`src/rtl/cm_unpack_decode_pkg.sv`:
```
// -----------------------------------------------------------------------------
// cm_unpack_decode_pkg
// Shared Saber constants for the encryption pack and decryption unpack stages:
// modulus widths, the two rounding constants, polynomial size with the BRAM
// word counts that follow from it, and the unpack/decode FSM state type.
// No ports.
// -----------------------------------------------------------------------------
package cm_unpack_decode_pkg;

   localparam int EQ = 13;
   localparam int EP = 10;
   localparam int ET = 4;

   // h1 is used by the encryption pack stage, h2 by the decryption decode.
   localparam logic [9:0] SABER_H1 = 10'(1 << (EQ - EP - 1));
   localparam logic [9:0] SABER_H2 = 10'((1 << (EP - 2)) - (1 << (EP - ET - 1)) + (1 << (EQ - EP - 1)));

   localparam int SABER_N   = 256;
   localparam int V_WORDS   = SABER_N / 4;   // four 10-bit coeffs per 64-bit word
   localparam int CM_WORDS  = SABER_N / 16;  // sixteen 4-bit coeffs per word
   localparam int MSG_WORDS = SABER_N / 64;  // one bit per coefficient

   typedef enum logic [3:0] {
      S_IDLE,
      S_CM_REQ,
      S_CM_LOAD,
      S_V0,
      S_V1,
      S_V2,
      S_V3,
      S_V4,
      S_WR,
      S_DONE
   } state_e;

endpackage

```
`src/rtl/cm_unpack_decode_if.sv`:
```
// -----------------------------------------------------------------------------
// cm_unpack_decode_if
// Control and shared-BRAM bus of the unpack/decode stage.
//   start          : run request pulse
//   read_base_sel  : 1 = cm region, 0 = v region
//   read_address   : word address in the selected region
//   read_data      : BRAM data, one cycle after read_address
//   write_address  : message word address 0..3
//   write_data     : packed message word
//   write_en       : one-cycle write strobe per word
//   done           : run finished
// master = decode stage, slave = BRAM/controller side.
// -----------------------------------------------------------------------------
interface cm_unpack_decode_if;
   logic        start;
   logic        read_base_sel;
   logic [8:0]  read_address;
   logic [63:0] read_data;
   logic [8:0]  write_address;
   logic [63:0] write_data;
   logic        write_en;
   logic        done;

   modport master (
      input  start, read_data,
      output read_base_sel, read_address, write_address, write_data, write_en, done
   );

   modport slave (
      output start, read_data,
      input  read_base_sel, read_address, write_address, write_data, write_en, done
   );
endinterface

```
`src/rtl/cm_unpack_decode_lane.sv`:
```
// -----------------------------------------------------------------------------
// cm_unpack_decode_lane
// Combinational 4-lane message decoder. For each lane L:
//   d = v_L + H2 - (cm_L << 6)  (10-bit wrap-around),  m_L = d[9]
// Ports:
//   v_lanes_i  : {v3, v2, v1, v0}, 10 bits each
//   cm_bits_i  : {cm3, cm2, cm1, cm0}, 4 bits each
//   m_o        : {m3, m2, m1, m0}
// -----------------------------------------------------------------------------
module cm_unpack_decode_lane
   import cm_unpack_decode_pkg::*;
#(
   parameter logic [9:0] H2 = SABER_H2
) (
   input  logic [39:0] v_lanes_i,
   input  logic [15:0] cm_bits_i,
   output logic [3:0]  m_o
);

   logic [9:0] d;

   always_comb begin
      m_o = '0;
      d   = '0;
      for (int l = 0; l < 4; l++) begin
         d      = v_lanes_i[10*l +: 10] + H2 - {cm_bits_i[4*l +: 4], 6'd0};
         m_o[l] = d[9];
      end
   end

endmodule

```
`src/rtl/cm_unpack_decode.sv`:
```
// -----------------------------------------------------------------------------
// cm_unpack_decode
// Reads packed 4-bit cm and 10-bit v polynomials from the shared BRAM, decodes
// one message bit per coefficient and writes the 256 bits back as four 64-bit
// words. One cm word covers four v words (a "group" of 7 cycles); every fourth
// group ends with a write cycle.
// Ports:
//   clk, rst : clock, synchronous active-high reset
//   bus      : cm_unpack_decode_if.master (start/done, BRAM read and write)
// -----------------------------------------------------------------------------
module cm_unpack_decode
   import cm_unpack_decode_pkg::*;
#(
   parameter logic [9:0] H2      = SABER_H2,
   parameter int         N_COEFF = SABER_N
) (
   input  logic                  clk,
   input  logic                  rst,
   cm_unpack_decode_if.master    bus
);

   localparam logic [6:0] V_LAST = 7'(N_COEFF / 4);

   state_e      state_q;
   logic [6:0]  v_addr_q;
   logic [8:0]  wr_addr_q;
   logic [8:0]  rd_addr_q;
   logic        rd_sel_q;
   logic        wr_en_q;
   logic        done_q;
   logic [63:0] cm_q, cm_d;
   logic [63:0] msg_q, msg_d;
   logic [3:0]  m_bits;

   cm_unpack_decode_lane #(.H2(H2)) u_lane (
      .v_lanes_i ({bus.read_data[57:48], bus.read_data[41:32],
                   bus.read_data[25:16], bus.read_data[9:0]}),
      .cm_bits_i (cm_q[15:0]),
      .m_o       (m_bits)
   );

   // Next values of the buffers when a v word is consumed.
   assign cm_d  = {16'd0, cm_q[63:16]};
   assign msg_d = {m_bits, msg_q[63:4]};

   assign bus.read_base_sel = rd_sel_q;
   assign bus.read_address  = rd_addr_q;
   assign bus.write_address = wr_addr_q;
   assign bus.write_data    = msg_q;
   assign bus.write_en      = wr_en_q;
   assign bus.done          = done_q;

   // Outputs are registered for the state being entered, so read_address is
   // on the bus during the issuing state and the data arrives in the next one.
   always_ff @(posedge clk) begin
      if (rst) begin
         state_q   <= S_IDLE;
         v_addr_q  <= '0;
         wr_addr_q <= '0;
         rd_addr_q <= '0;
         rd_sel_q  <= 1'b0;
         wr_en_q   <= 1'b0;
         done_q    <= 1'b0;
         cm_q      <= '0;
         msg_q     <= '0;
      end else begin
         rd_sel_q <= 1'b0;
         wr_en_q  <= 1'b0;
         case (state_q)
            S_IDLE, S_DONE: begin
               done_q <= (state_q == S_DONE);
               if (bus.start) begin
                  state_q   <= S_CM_REQ;
                  v_addr_q  <= '0;
                  wr_addr_q <= '0;
                  cm_q      <= '0;
                  msg_q     <= '0;
                  rd_sel_q  <= 1'b1;
                  rd_addr_q <= '0;
                  done_q    <= 1'b0;
               end
            end
            S_CM_REQ: state_q <= S_CM_LOAD;
            S_CM_LOAD: begin
               cm_q      <= bus.read_data;
               rd_addr_q <= {2'b00, v_addr_q};
               v_addr_q  <= v_addr_q + 7'd1;
               state_q   <= S_V0;
            end
            S_V0: begin
               rd_addr_q <= {2'b00, v_addr_q};
               v_addr_q  <= v_addr_q + 7'd1;
               state_q   <= S_V1;
            end
            S_V1, S_V2: begin
               rd_addr_q <= {2'b00, v_addr_q};
               v_addr_q  <= v_addr_q + 7'd1;
               msg_q     <= msg_d;
               cm_q      <= cm_d;
               state_q   <= (state_q == S_V1) ? S_V2 : S_V3;
            end
            S_V3: begin
               msg_q   <= msg_d;
               cm_q    <= cm_d;
               state_q <= S_V4;
            end
            S_V4: begin
               msg_q <= msg_d;
               cm_q  <= cm_d;
               // Sixteen v words fill one message word.
               if (v_addr_q[3:0] == 4'd0) begin
                  state_q <= S_WR;
                  wr_en_q <= 1'b1;
               end else begin
                  state_q   <= S_CM_REQ;
                  rd_sel_q  <= 1'b1;
                  rd_addr_q <= {5'd0, v_addr_q[5:2]};
               end
            end
            S_WR: begin
               wr_addr_q <= wr_addr_q + 9'd1;
               if (v_addr_q == V_LAST) begin
                  state_q <= S_DONE;
               end else begin
                  state_q   <= S_CM_REQ;
                  rd_sel_q  <= 1'b1;
                  rd_addr_q <= {5'd0, v_addr_q[5:2]};
               end
            end
            default: state_q <= S_IDLE;
         endcase
      end
   end

endmodule

```
`src/flat_wrapper.sv`:
```
// flat-port wrapper written by rule: the top's interface ports become plain ports
module cm_unpack_decode_flat import cm_unpack_decode_pkg::*;
#(
   parameter logic [9:0] H2      = SABER_H2,
   parameter int         N_COEFF = SABER_N
)
  (clk, rst, bus_start, bus_read_data, bus_read_base_sel, bus_read_address, bus_write_address, bus_write_data, bus_write_en, bus_done);
  cm_unpack_decode_if bus_i ();
  input  logic clk;
  input  logic rst;
  input wire logic [$bits(bus_i.start)-1:0] bus_start;
  input wire logic [$bits(bus_i.read_data)-1:0] bus_read_data;
  output wire logic [$bits(bus_i.read_base_sel)-1:0] bus_read_base_sel;
  output wire logic [$bits(bus_i.read_address)-1:0] bus_read_address;
  output wire logic [$bits(bus_i.write_address)-1:0] bus_write_address;
  output wire logic [$bits(bus_i.write_data)-1:0] bus_write_data;
  output wire logic [$bits(bus_i.write_en)-1:0] bus_write_en;
  output wire logic [$bits(bus_i.done)-1:0] bus_done;
  assign bus_i.start = bus_start;
  assign bus_i.read_data = bus_read_data;
  assign bus_read_base_sel = bus_i.read_base_sel;
  assign bus_read_address = bus_i.read_address;
  assign bus_write_address = bus_i.write_address;
  assign bus_write_data = bus_i.write_data;
  assign bus_write_en = bus_i.write_en;
  assign bus_done = bus_i.done;
  cm_unpack_decode #(.H2(H2), .N_COEFF(N_COEFF)) u_core (.clk(clk), .rst(rst), .bus(bus_i));
endmodule
```
`config.mk`:
```
export PLATFORM = ihp-sg13g2
export DESIGN_NAME = cm_unpack_decode_flat
export DESIGN_NICKNAME = d
export VERILOG_FILES = /design/src/rtl/cm_unpack_decode_pkg.sv /design/src/rtl/cm_unpack_decode_if.sv /design/src/rtl/cm_unpack_decode_lane.sv /design/src/rtl/cm_unpack_decode.sv /design/src/flat_wrapper.sv
export SDC_FILE = /design/constraint.sdc
export NUM_CORES = 1
export LEC_CHECK = 0
export ABC_AREA = 1
export CAP_MARGIN = 40
export CORE_ASPECT_RATIO = 0.9
export CORE_MARGIN = 30
export CORE_UTILIZATION = 40
export CTS_BUF_LIST = sg13g2_buf_4 sg13g2_buf_8 sg13g2_buf_16
export CTS_CLUSTER_SIZE = 6
export DETAILED_ROUTE_END_ITERATION = 10
export DONT_BUFFER_PORTS = 1
export SKIP_CTS_REPAIR_TIMING = 1
export SLEW_MARGIN = 10
export SYNTH_ARGS = -nofsm -noshare
export SYNTH_HDL_FRONTEND = slang
export SYNTH_HIERARCHICAL = 1
export SYNTH_SLANG_ARGS = --single-unit
export TNS_END_PERCENT = 1
```
`constraint.sdc`:
```
create_clock -name clk -period 1.3 [get_ports clk]
set_clock_uncertainty 0.2 [all_clocks]
set_input_delay 0.065 -clock clk [delete_from_list [all_inputs] [get_ports clk]]
set_output_delay 0.065 -clock clk [all_outputs]
set_load 0.05 [all_outputs]
```
==> results of run 1 <==
-- cell type report --
type,instances,area (sq um)
clock inverter,2,10.9
inverter,48,294
multi-input combinational,615,5570
clock buffer,49,1500
timing repair buffer,277,3420
sequential,158,7750
tie,160,1160
fill,1901,15600
-- cell families (layout without fill, tap and decap cells) --
kind of cell / after synthesis / count (layout) / synth area share
buf+inv: 106 / 376 / 0.0692
other cells: 2 / 160 / 0.00102
compound gates: 214 / 214 / 0.151
flops: 158 / 158 / 0.543
simple gates: 385 / 385 / 0.220
xor+xnor: 16 / 16 / 0.0163
-- metal layers --
metal | part of all wire | track usage | up-vias
Metal1 | - | - | 3791
Metal5 | 0 | 0 | -
Metal3 | 0.41 | 0.103 | 138
Metal2 | 0.57 | 0.168 | 3293
Metal4 | 0.020 | 0 | 0
-- state kept, by name, summed over array words and instances, names as in the netlist --
register	count
u_core/bus.done	1
u_core/bus.read_address	7
u_core/bus.read_base_sel	1
u_core/bus.write_address	9
u_core/bus.write_data	64
u_core/bus.write_en	1
u_core/cm_q	64
u_core/state_q	4
u_core/v_addr_q	7
-- worst register-to-register path, stage delays in order, from the launching register on --
cell and delay, ns:
dfrbpq_2 0.20, inv_2 0.04, nand2_2 0.06, o21ai_1 0.16, nor2_2 0.09, a21oi_2 0.16
buf_8 0.15, buf_16 0.08, buf_16 0.07, o21ai_1 0.06, nor2b_1 0.10
-- Yosys cell counts, drive strengths merged --
library cell	instances	share of area
and3	1	0.00089
a22oi	116	0.088
xnor2	12	0.012
tielo	1	0.00051
buf	58	0.049
nor3	8	0.0051
o21ai	55	0.035
a21oi	43	0.028
nand4	1	0.00076
nor2	112	0.062
nand3	11	0.0070
xor2	4	0.0041
inv	48	0.020
nand2b	14	0.0089
tiehi	1	0.00051
dfrbpq	158	0.54
nand2	172	0.092
nor4	3	0.0023
nor2b	62	0.040
or2	1	0.00064
-- per-stage QoR --
stage	setup TNS, ns	cells	hold WS [ns]
3_5_place_dp	-11.54	1177	-0.0171
2_1_floorplan	0	1039	-0.0205
3_3_place_gp	-5.03	1177	-0.0172
5_1_grt	-19.49	1309	0.000704
4_1_cts	-12.36	1228	-0.412
6_report	-8.08	1309	-0.0565
-- power breakdown --
part / internal [mW] / switching, mW
registers: 7.58 / 0.342
logic: 2.38 / 2.13
clock network: 3.65 / 1.64
total: 13.6 / 4.11
-- path summary, 6_finish.rpt --
path                      from                         to  slack (ns)  cells past startpoint
max          u_core/state_q[1]            u_core/cm_q[11]       -0.20                     10
min          bus_read_data[55]  u_core/bus.write_data[63]       -0.06                      8
max reg2reg  u_core/state_q[1]            u_core/cm_q[11]       -0.20                     10
min reg2reg    u_core/cm_q[63]            u_core/cm_q[63]        0.10                      2
==> out/results.ini, run 1 <==
[status]
status=finished with violations
violations=negative hold slack, max-fanout violations, negative setup slack

[timing]
max_slew_margin=0.876
fin_ws_ns=-0.196
setup_viol=113
rsz0062_at_grt=yes
tightest_slew_ns=0.312
drv_slew=0
drv_fanout=2
layout_min_cycle_time_ns=1.50
post-route-period-util=1.15
hold_slack_ns=-0.0565
final_hold_viol_count=3
max_clock_freq_mhz=669

[floorplan]
initial_core_util=0.404
die_y_microns=239
die_area_sq_um=62000
core_area_sq_um=35300
num_tap_cells=0
ios=152
die_x_microns=259
rows=47

[drt]
drt_pass1_iterations=5
wl_microns=33200
metal2Wirelength_microns=18800
metal3_length_microns=13800
viasPerCell=5.52
route.detailed.drc=0
num_vias=7222
ant_nets=0
route.metal4.wl_microns=674
drt_iter0_drc=409
wl_per_cell_microns=25.4

[synthesis]
synth_cell_type_count=29
syn_avg_cell_area_sq_um=16.2
synthCells=881
mappedNetlistArea_sq_um=14300
ys_seq_area_frac=0.543
ys.warnings.count=5
ys_seq_elements=158

[place]
place_ws_ns=-0.159
gp_congestion=0.536
port_buffers=0
dpl.hpwl_microns=24900
place_area_sq_um=16600

[critical_path]
critical-path-max-stage-delay_ns=0.20
cp_max_fo=7
crit_chain=inv_2 -> nand2_2 -> o21ai_1 -> nor2_2 -> a21oi_2 -> buf_8 -> buf_16 -> buf_16 -> o21ai_1 -> nor2b_1
end_kind=register
arrival_ns=1.53
cpMaxStageDelayCell=dfrbpq_2
cp_data_required_time_ns=1.33
cp_num_buf_inv=4
critPathKind=register to register
cp_top_family=compound AO/OA/AOI/OAI gates
critPathLaunchType=register

[grt]
grt_pass1_wl_microns=47100
antenna_found_initial=0
grt.overflow.total=0
grtUsageTotal=0.0662
grt_start_max_net_pins=97
grt_pass1_vias=6946

[run]
maxCapViolations=0

[power_and_ir_drop]
power.leakage_nw=1110
ir_worst_vdd_v=0.0289
pwr_density_cell_nw_per_um2=899
power.total_mw=17.7

[clock_tree]
clock_sinks=158
h-tree-depth=5
clk_latency_ns=0.37
cts_root_buf=buf_8
cts_buffer_depth=3
cts_tree=done
cts_buffers=49
cts.clk_slew.worst_paths_ns=0.03

[cells_and_area]
layout_commonest_cell=tiehi
layout.nets=1376
layout-drive-gt1-share=0.147
diodes=0
fin_util=0.558
layout_common_cells=158 x tiehi, 151 x dfrbpq_1, 145 x nand2_1, 132 x buf_1, 116 x a22oi_1
stdcell_area_sq_um=19700
area_delta_synth_final_pct=38.1

[worst_hold_path]
hold_path_class=primary input to register

(Power assumes the default switching activity.)
==> inputs of run 2 (changes only) <==
Settings changed: PLACE_DENSITY set to 0.7.
==> run 2 against run 1 <==
  * The flow still finishes with violations (negative hold slack, max-fanout violations, negative setup slack)
  * Via count up 1.7%
  * Routed wire length is 4.5% higher
  * Maximum frequency down 2.4%
  * First-iteration DRC count rose by 13%
  * Worst hold slack got worse by 0.18 ns
  * Sequential share of layout area shrank 0.41 points
  * Flip-flop and latch count is the same
  * Sequential power is essentially flat
  * Clock-buffer cell count stayed put
  * Register-to-register slack worse by 0.04 ns
  * Critical path depth is the same
  * Design area up 1.0%
  * Critical endpoint is now u_core/cm_q[61]
  * Largest cell class unchanged
  * Highest routed layer is now Metal5
==> out/results.ini, run 2 (synthesis gave the netlist of run 1 again) <==
[power_and_ir_drop]
pwr_density_cell_nw_per_um2=919  ; was 899 nW/um^2
power.total_mw=18.3  ; was 17.7 mW
power.leakage_nw=1120  ; was 1110 nW
ir_worst_vdd_v=0.0114  ; was 0.0289 V

[clock_tree]
cts_root_buf=buf_8  ; unchanged
cts_tree=done  ; unchanged
h-tree-depth=5  ; unchanged
cts.clk_slew.worst_paths_ns=0.03  ; about the same
clock_sinks=158  ; unchanged
cts_buffers=49  ; unchanged
clk_latency_ns=0.37  ; about the same
cts_buffer_depth=3  ; unchanged

[floorplan]
initial_core_util=0.404  ; unchanged
num_tap_cells=0  ; unchanged
ios=152  ; unchanged
die_x_microns=259  ; unchanged
core_area_sq_um=35300  ; unchanged
die_area_sq_um=62000  ; unchanged
rows=47  ; unchanged
die_y_microns=239  ; unchanged

[worst_hold_path]
holdPathStages=3  ; was 8
min_to=u_core/cm_q[60]  ; was u_core/bus.write_data[63]
hold_path_class=primary input to register  ; unchanged
hp-start=rst  ; was bus_read_data[55]

[drt]
route.detailed.drc=0  ; unchanged
num_vias=7343  ; was 7222
route.metal4.wl_microns=1300  ; was 674 microns
wl_microns=34700  ; was 33200 microns
drt_pass1_iterations=4  ; was 5
viasPerCell=5.64  ; was 5.52
metal2Wirelength_microns=19500  ; was 18800 microns
metal3_length_microns=13900  ; was 13800 microns
ant_nets=0  ; unchanged
drt_iter0_drc=462  ; was 409
wl_per_cell_microns=26.7  ; was 25.4 microns

[status]
violations=negative hold slack, max-fanout violations, negative setup slack  ; unchanged
status=finished with violations  ; unchanged

[timing]
final_hold_viol_count=99  ; was 3
drv_slew=0  ; unchanged
post-route-period-util=1.18  ; was 1.15
setup_viol=136  ; was 113
tightest_slew_ns=0.321  ; was 0.312 ns
fin_setup_tns_ns=-15.50  ; was -8.08 ns
max_clock_freq_mhz=653  ; was 669 MHz
max_slew_margin=0.872  ; was 0.876
layout_min_cycle_time_ns=1.53  ; was 1.50 ns
fin_ws_ns=-0.232  ; was -0.196 ns
drv_fanout=2  ; unchanged
hold_slack_ns=-0.236  ; was -0.0565 ns
rsz0062_at_grt=yes  ; unchanged

[critical_path]
cp_data_required_time_ns=1.33  ; about the same
r2r-start=u_core/state_q[2]  ; was u_core/state_q[1]
crit_chain=nor2_2 -> buf_1 -> nand2_2 -> nor2_2 -> buf_4 -> buf_16 -> buf_4 -> buf_1 -> nand2_1 -> a21oi_1  ; was inv_2 -> nand2_2 -> o21ai_1 -> nor2_2 -> a21oi_2 -> buf_8 -> buf_16 -> buf_16 -> o21ai_1 -> nor2b_1
r2r_slack_ns=-0.23  ; was -0.20 ns
cp_max_fo=8  ; was 7
critPathKind=register to register  ; unchanged
end_kind=register  ; unchanged
critPathLaunchType=register  ; unchanged
arrival_ns=1.56  ; was 1.53 ns
cpMaxStageDelayCell=dfrbpq_2  ; unchanged
reg2reg_depth=10  ; unchanged
r2r-end=u_core/cm_q[61]  ; was u_core/cm_q[11]
critical-path-max-stage-delay_ns=0.20  ; about the same

[cells_and_area]
layout_common_cells=158 x tiehi, 151 x dfrbpq_1, 144 x nand2_1, 126 x buf_1, 116 x a22oi_1  ; was 158 x tiehi, 151 x dfrbpq_1, 145 x nand2_1, 132 x buf_1, 116 x a22oi_1
area_delta_synth_final_pct=39.6  ; was 38.1%
fin_util=0.564  ; was 0.558
diodes=0  ; unchanged
layout-drive-gt1-share=0.155  ; was 0.147
layout_commonest_cell=tiehi  ; unchanged
layout.nets=1367  ; was 1376

[grt]
grt_start_max_net_pins=97  ; unchanged
grt.overflow.total=0  ; unchanged
grt_pass1_wl_microns=47600  ; was 47100 microns
grt_pass1_vias=6802  ; was 6946
antenna_found_initial=0  ; unchanged
grtUsageTotal=0.0673  ; was 0.0662

[place]
dpl.hpwl_microns=24800  ; was 24900 microns
gp_congestion=0.546  ; was 0.536
port_buffers=0  ; unchanged

[run]
maxCapViolations=0  ; unchanged

==> run 2: power breakdown <==
group	internal [mW]	total, mW	switching (mW)
combinational	2.78	5.06	2.28
clock	3.65	5.32	1.66
sequential	7.58	7.92	0.343
total	14.0	18.3	4.28
==> run 2: cell type report <==
class | count | area [sq um]
clock buffers | 49 | 1500
tie cells | 160 | 1160
fillers | 1840 | 15400
repair buffers | 268 | 3610
clock inverters | 3 | 16.3
inverters | 48 | 294
flip-flops and latches | 158 | 7750
multi-input cells | 615 | 5580
==> run 2: per-layer routing <==
| layer | up-vias | track usage | share of wire |
|---|---|---|---|
| Metal4 | 2 | 0.000758 | 0.037 |
| Metal5 | - | 0 | 0.000058 |
| Metal1 | 3764 | - | - |
| Metal3 | 199 | 0.101 | 0.40 |
| Metal2 | 3378 | 0.175 | 0.56 |
==> run 2: per-stage QoR <==
stage / hold slack [ns] / instances / setup slack [ns] / instance area, sq um
after global placement: -0.0276 / 1170 / -0.130 / 16700
after CTS: -0.429 / 1228 / -0.376 / 18300
after global routing: -0.299 / 1301 / -0.271 / 19900
after floorplan: -0.0205 / 1039 / 0.0252 / 15400
final: -0.236 / 1301 / -0.232 / 19900
after detailed placement: -0.0295 / 1176 / -0.375 / 16800
==> run 2: how the worst max path moves through the flow <==
stage	startpoint	endpoint	depth (start not counted)
6_report	u_core/state_q[2]	u_core/cm_q[61]	10
5_1_grt	u_core/state_q[2]	u_core/cm_q[62]	11
4_1_cts	u_core/state_q[3]	u_core/cm_q[62]	11
3_5_place_dp	u_core/state_q[3]	u_core/cm_q[62]	11
3_3_place_gp	u_core/state_q[3]	u_core/cm_q[27]	11
2_1_floorplan	u_core/state_q[3]	u_core/cm_q[0]	11
==> run 2: critical path: cells and delay by family, from the launching register on <==
family,cells,cell delay (ns)
compound gates,1,0.12
buf+inv,5,0.54
flops,1,0.20
simple gates,4,0.34
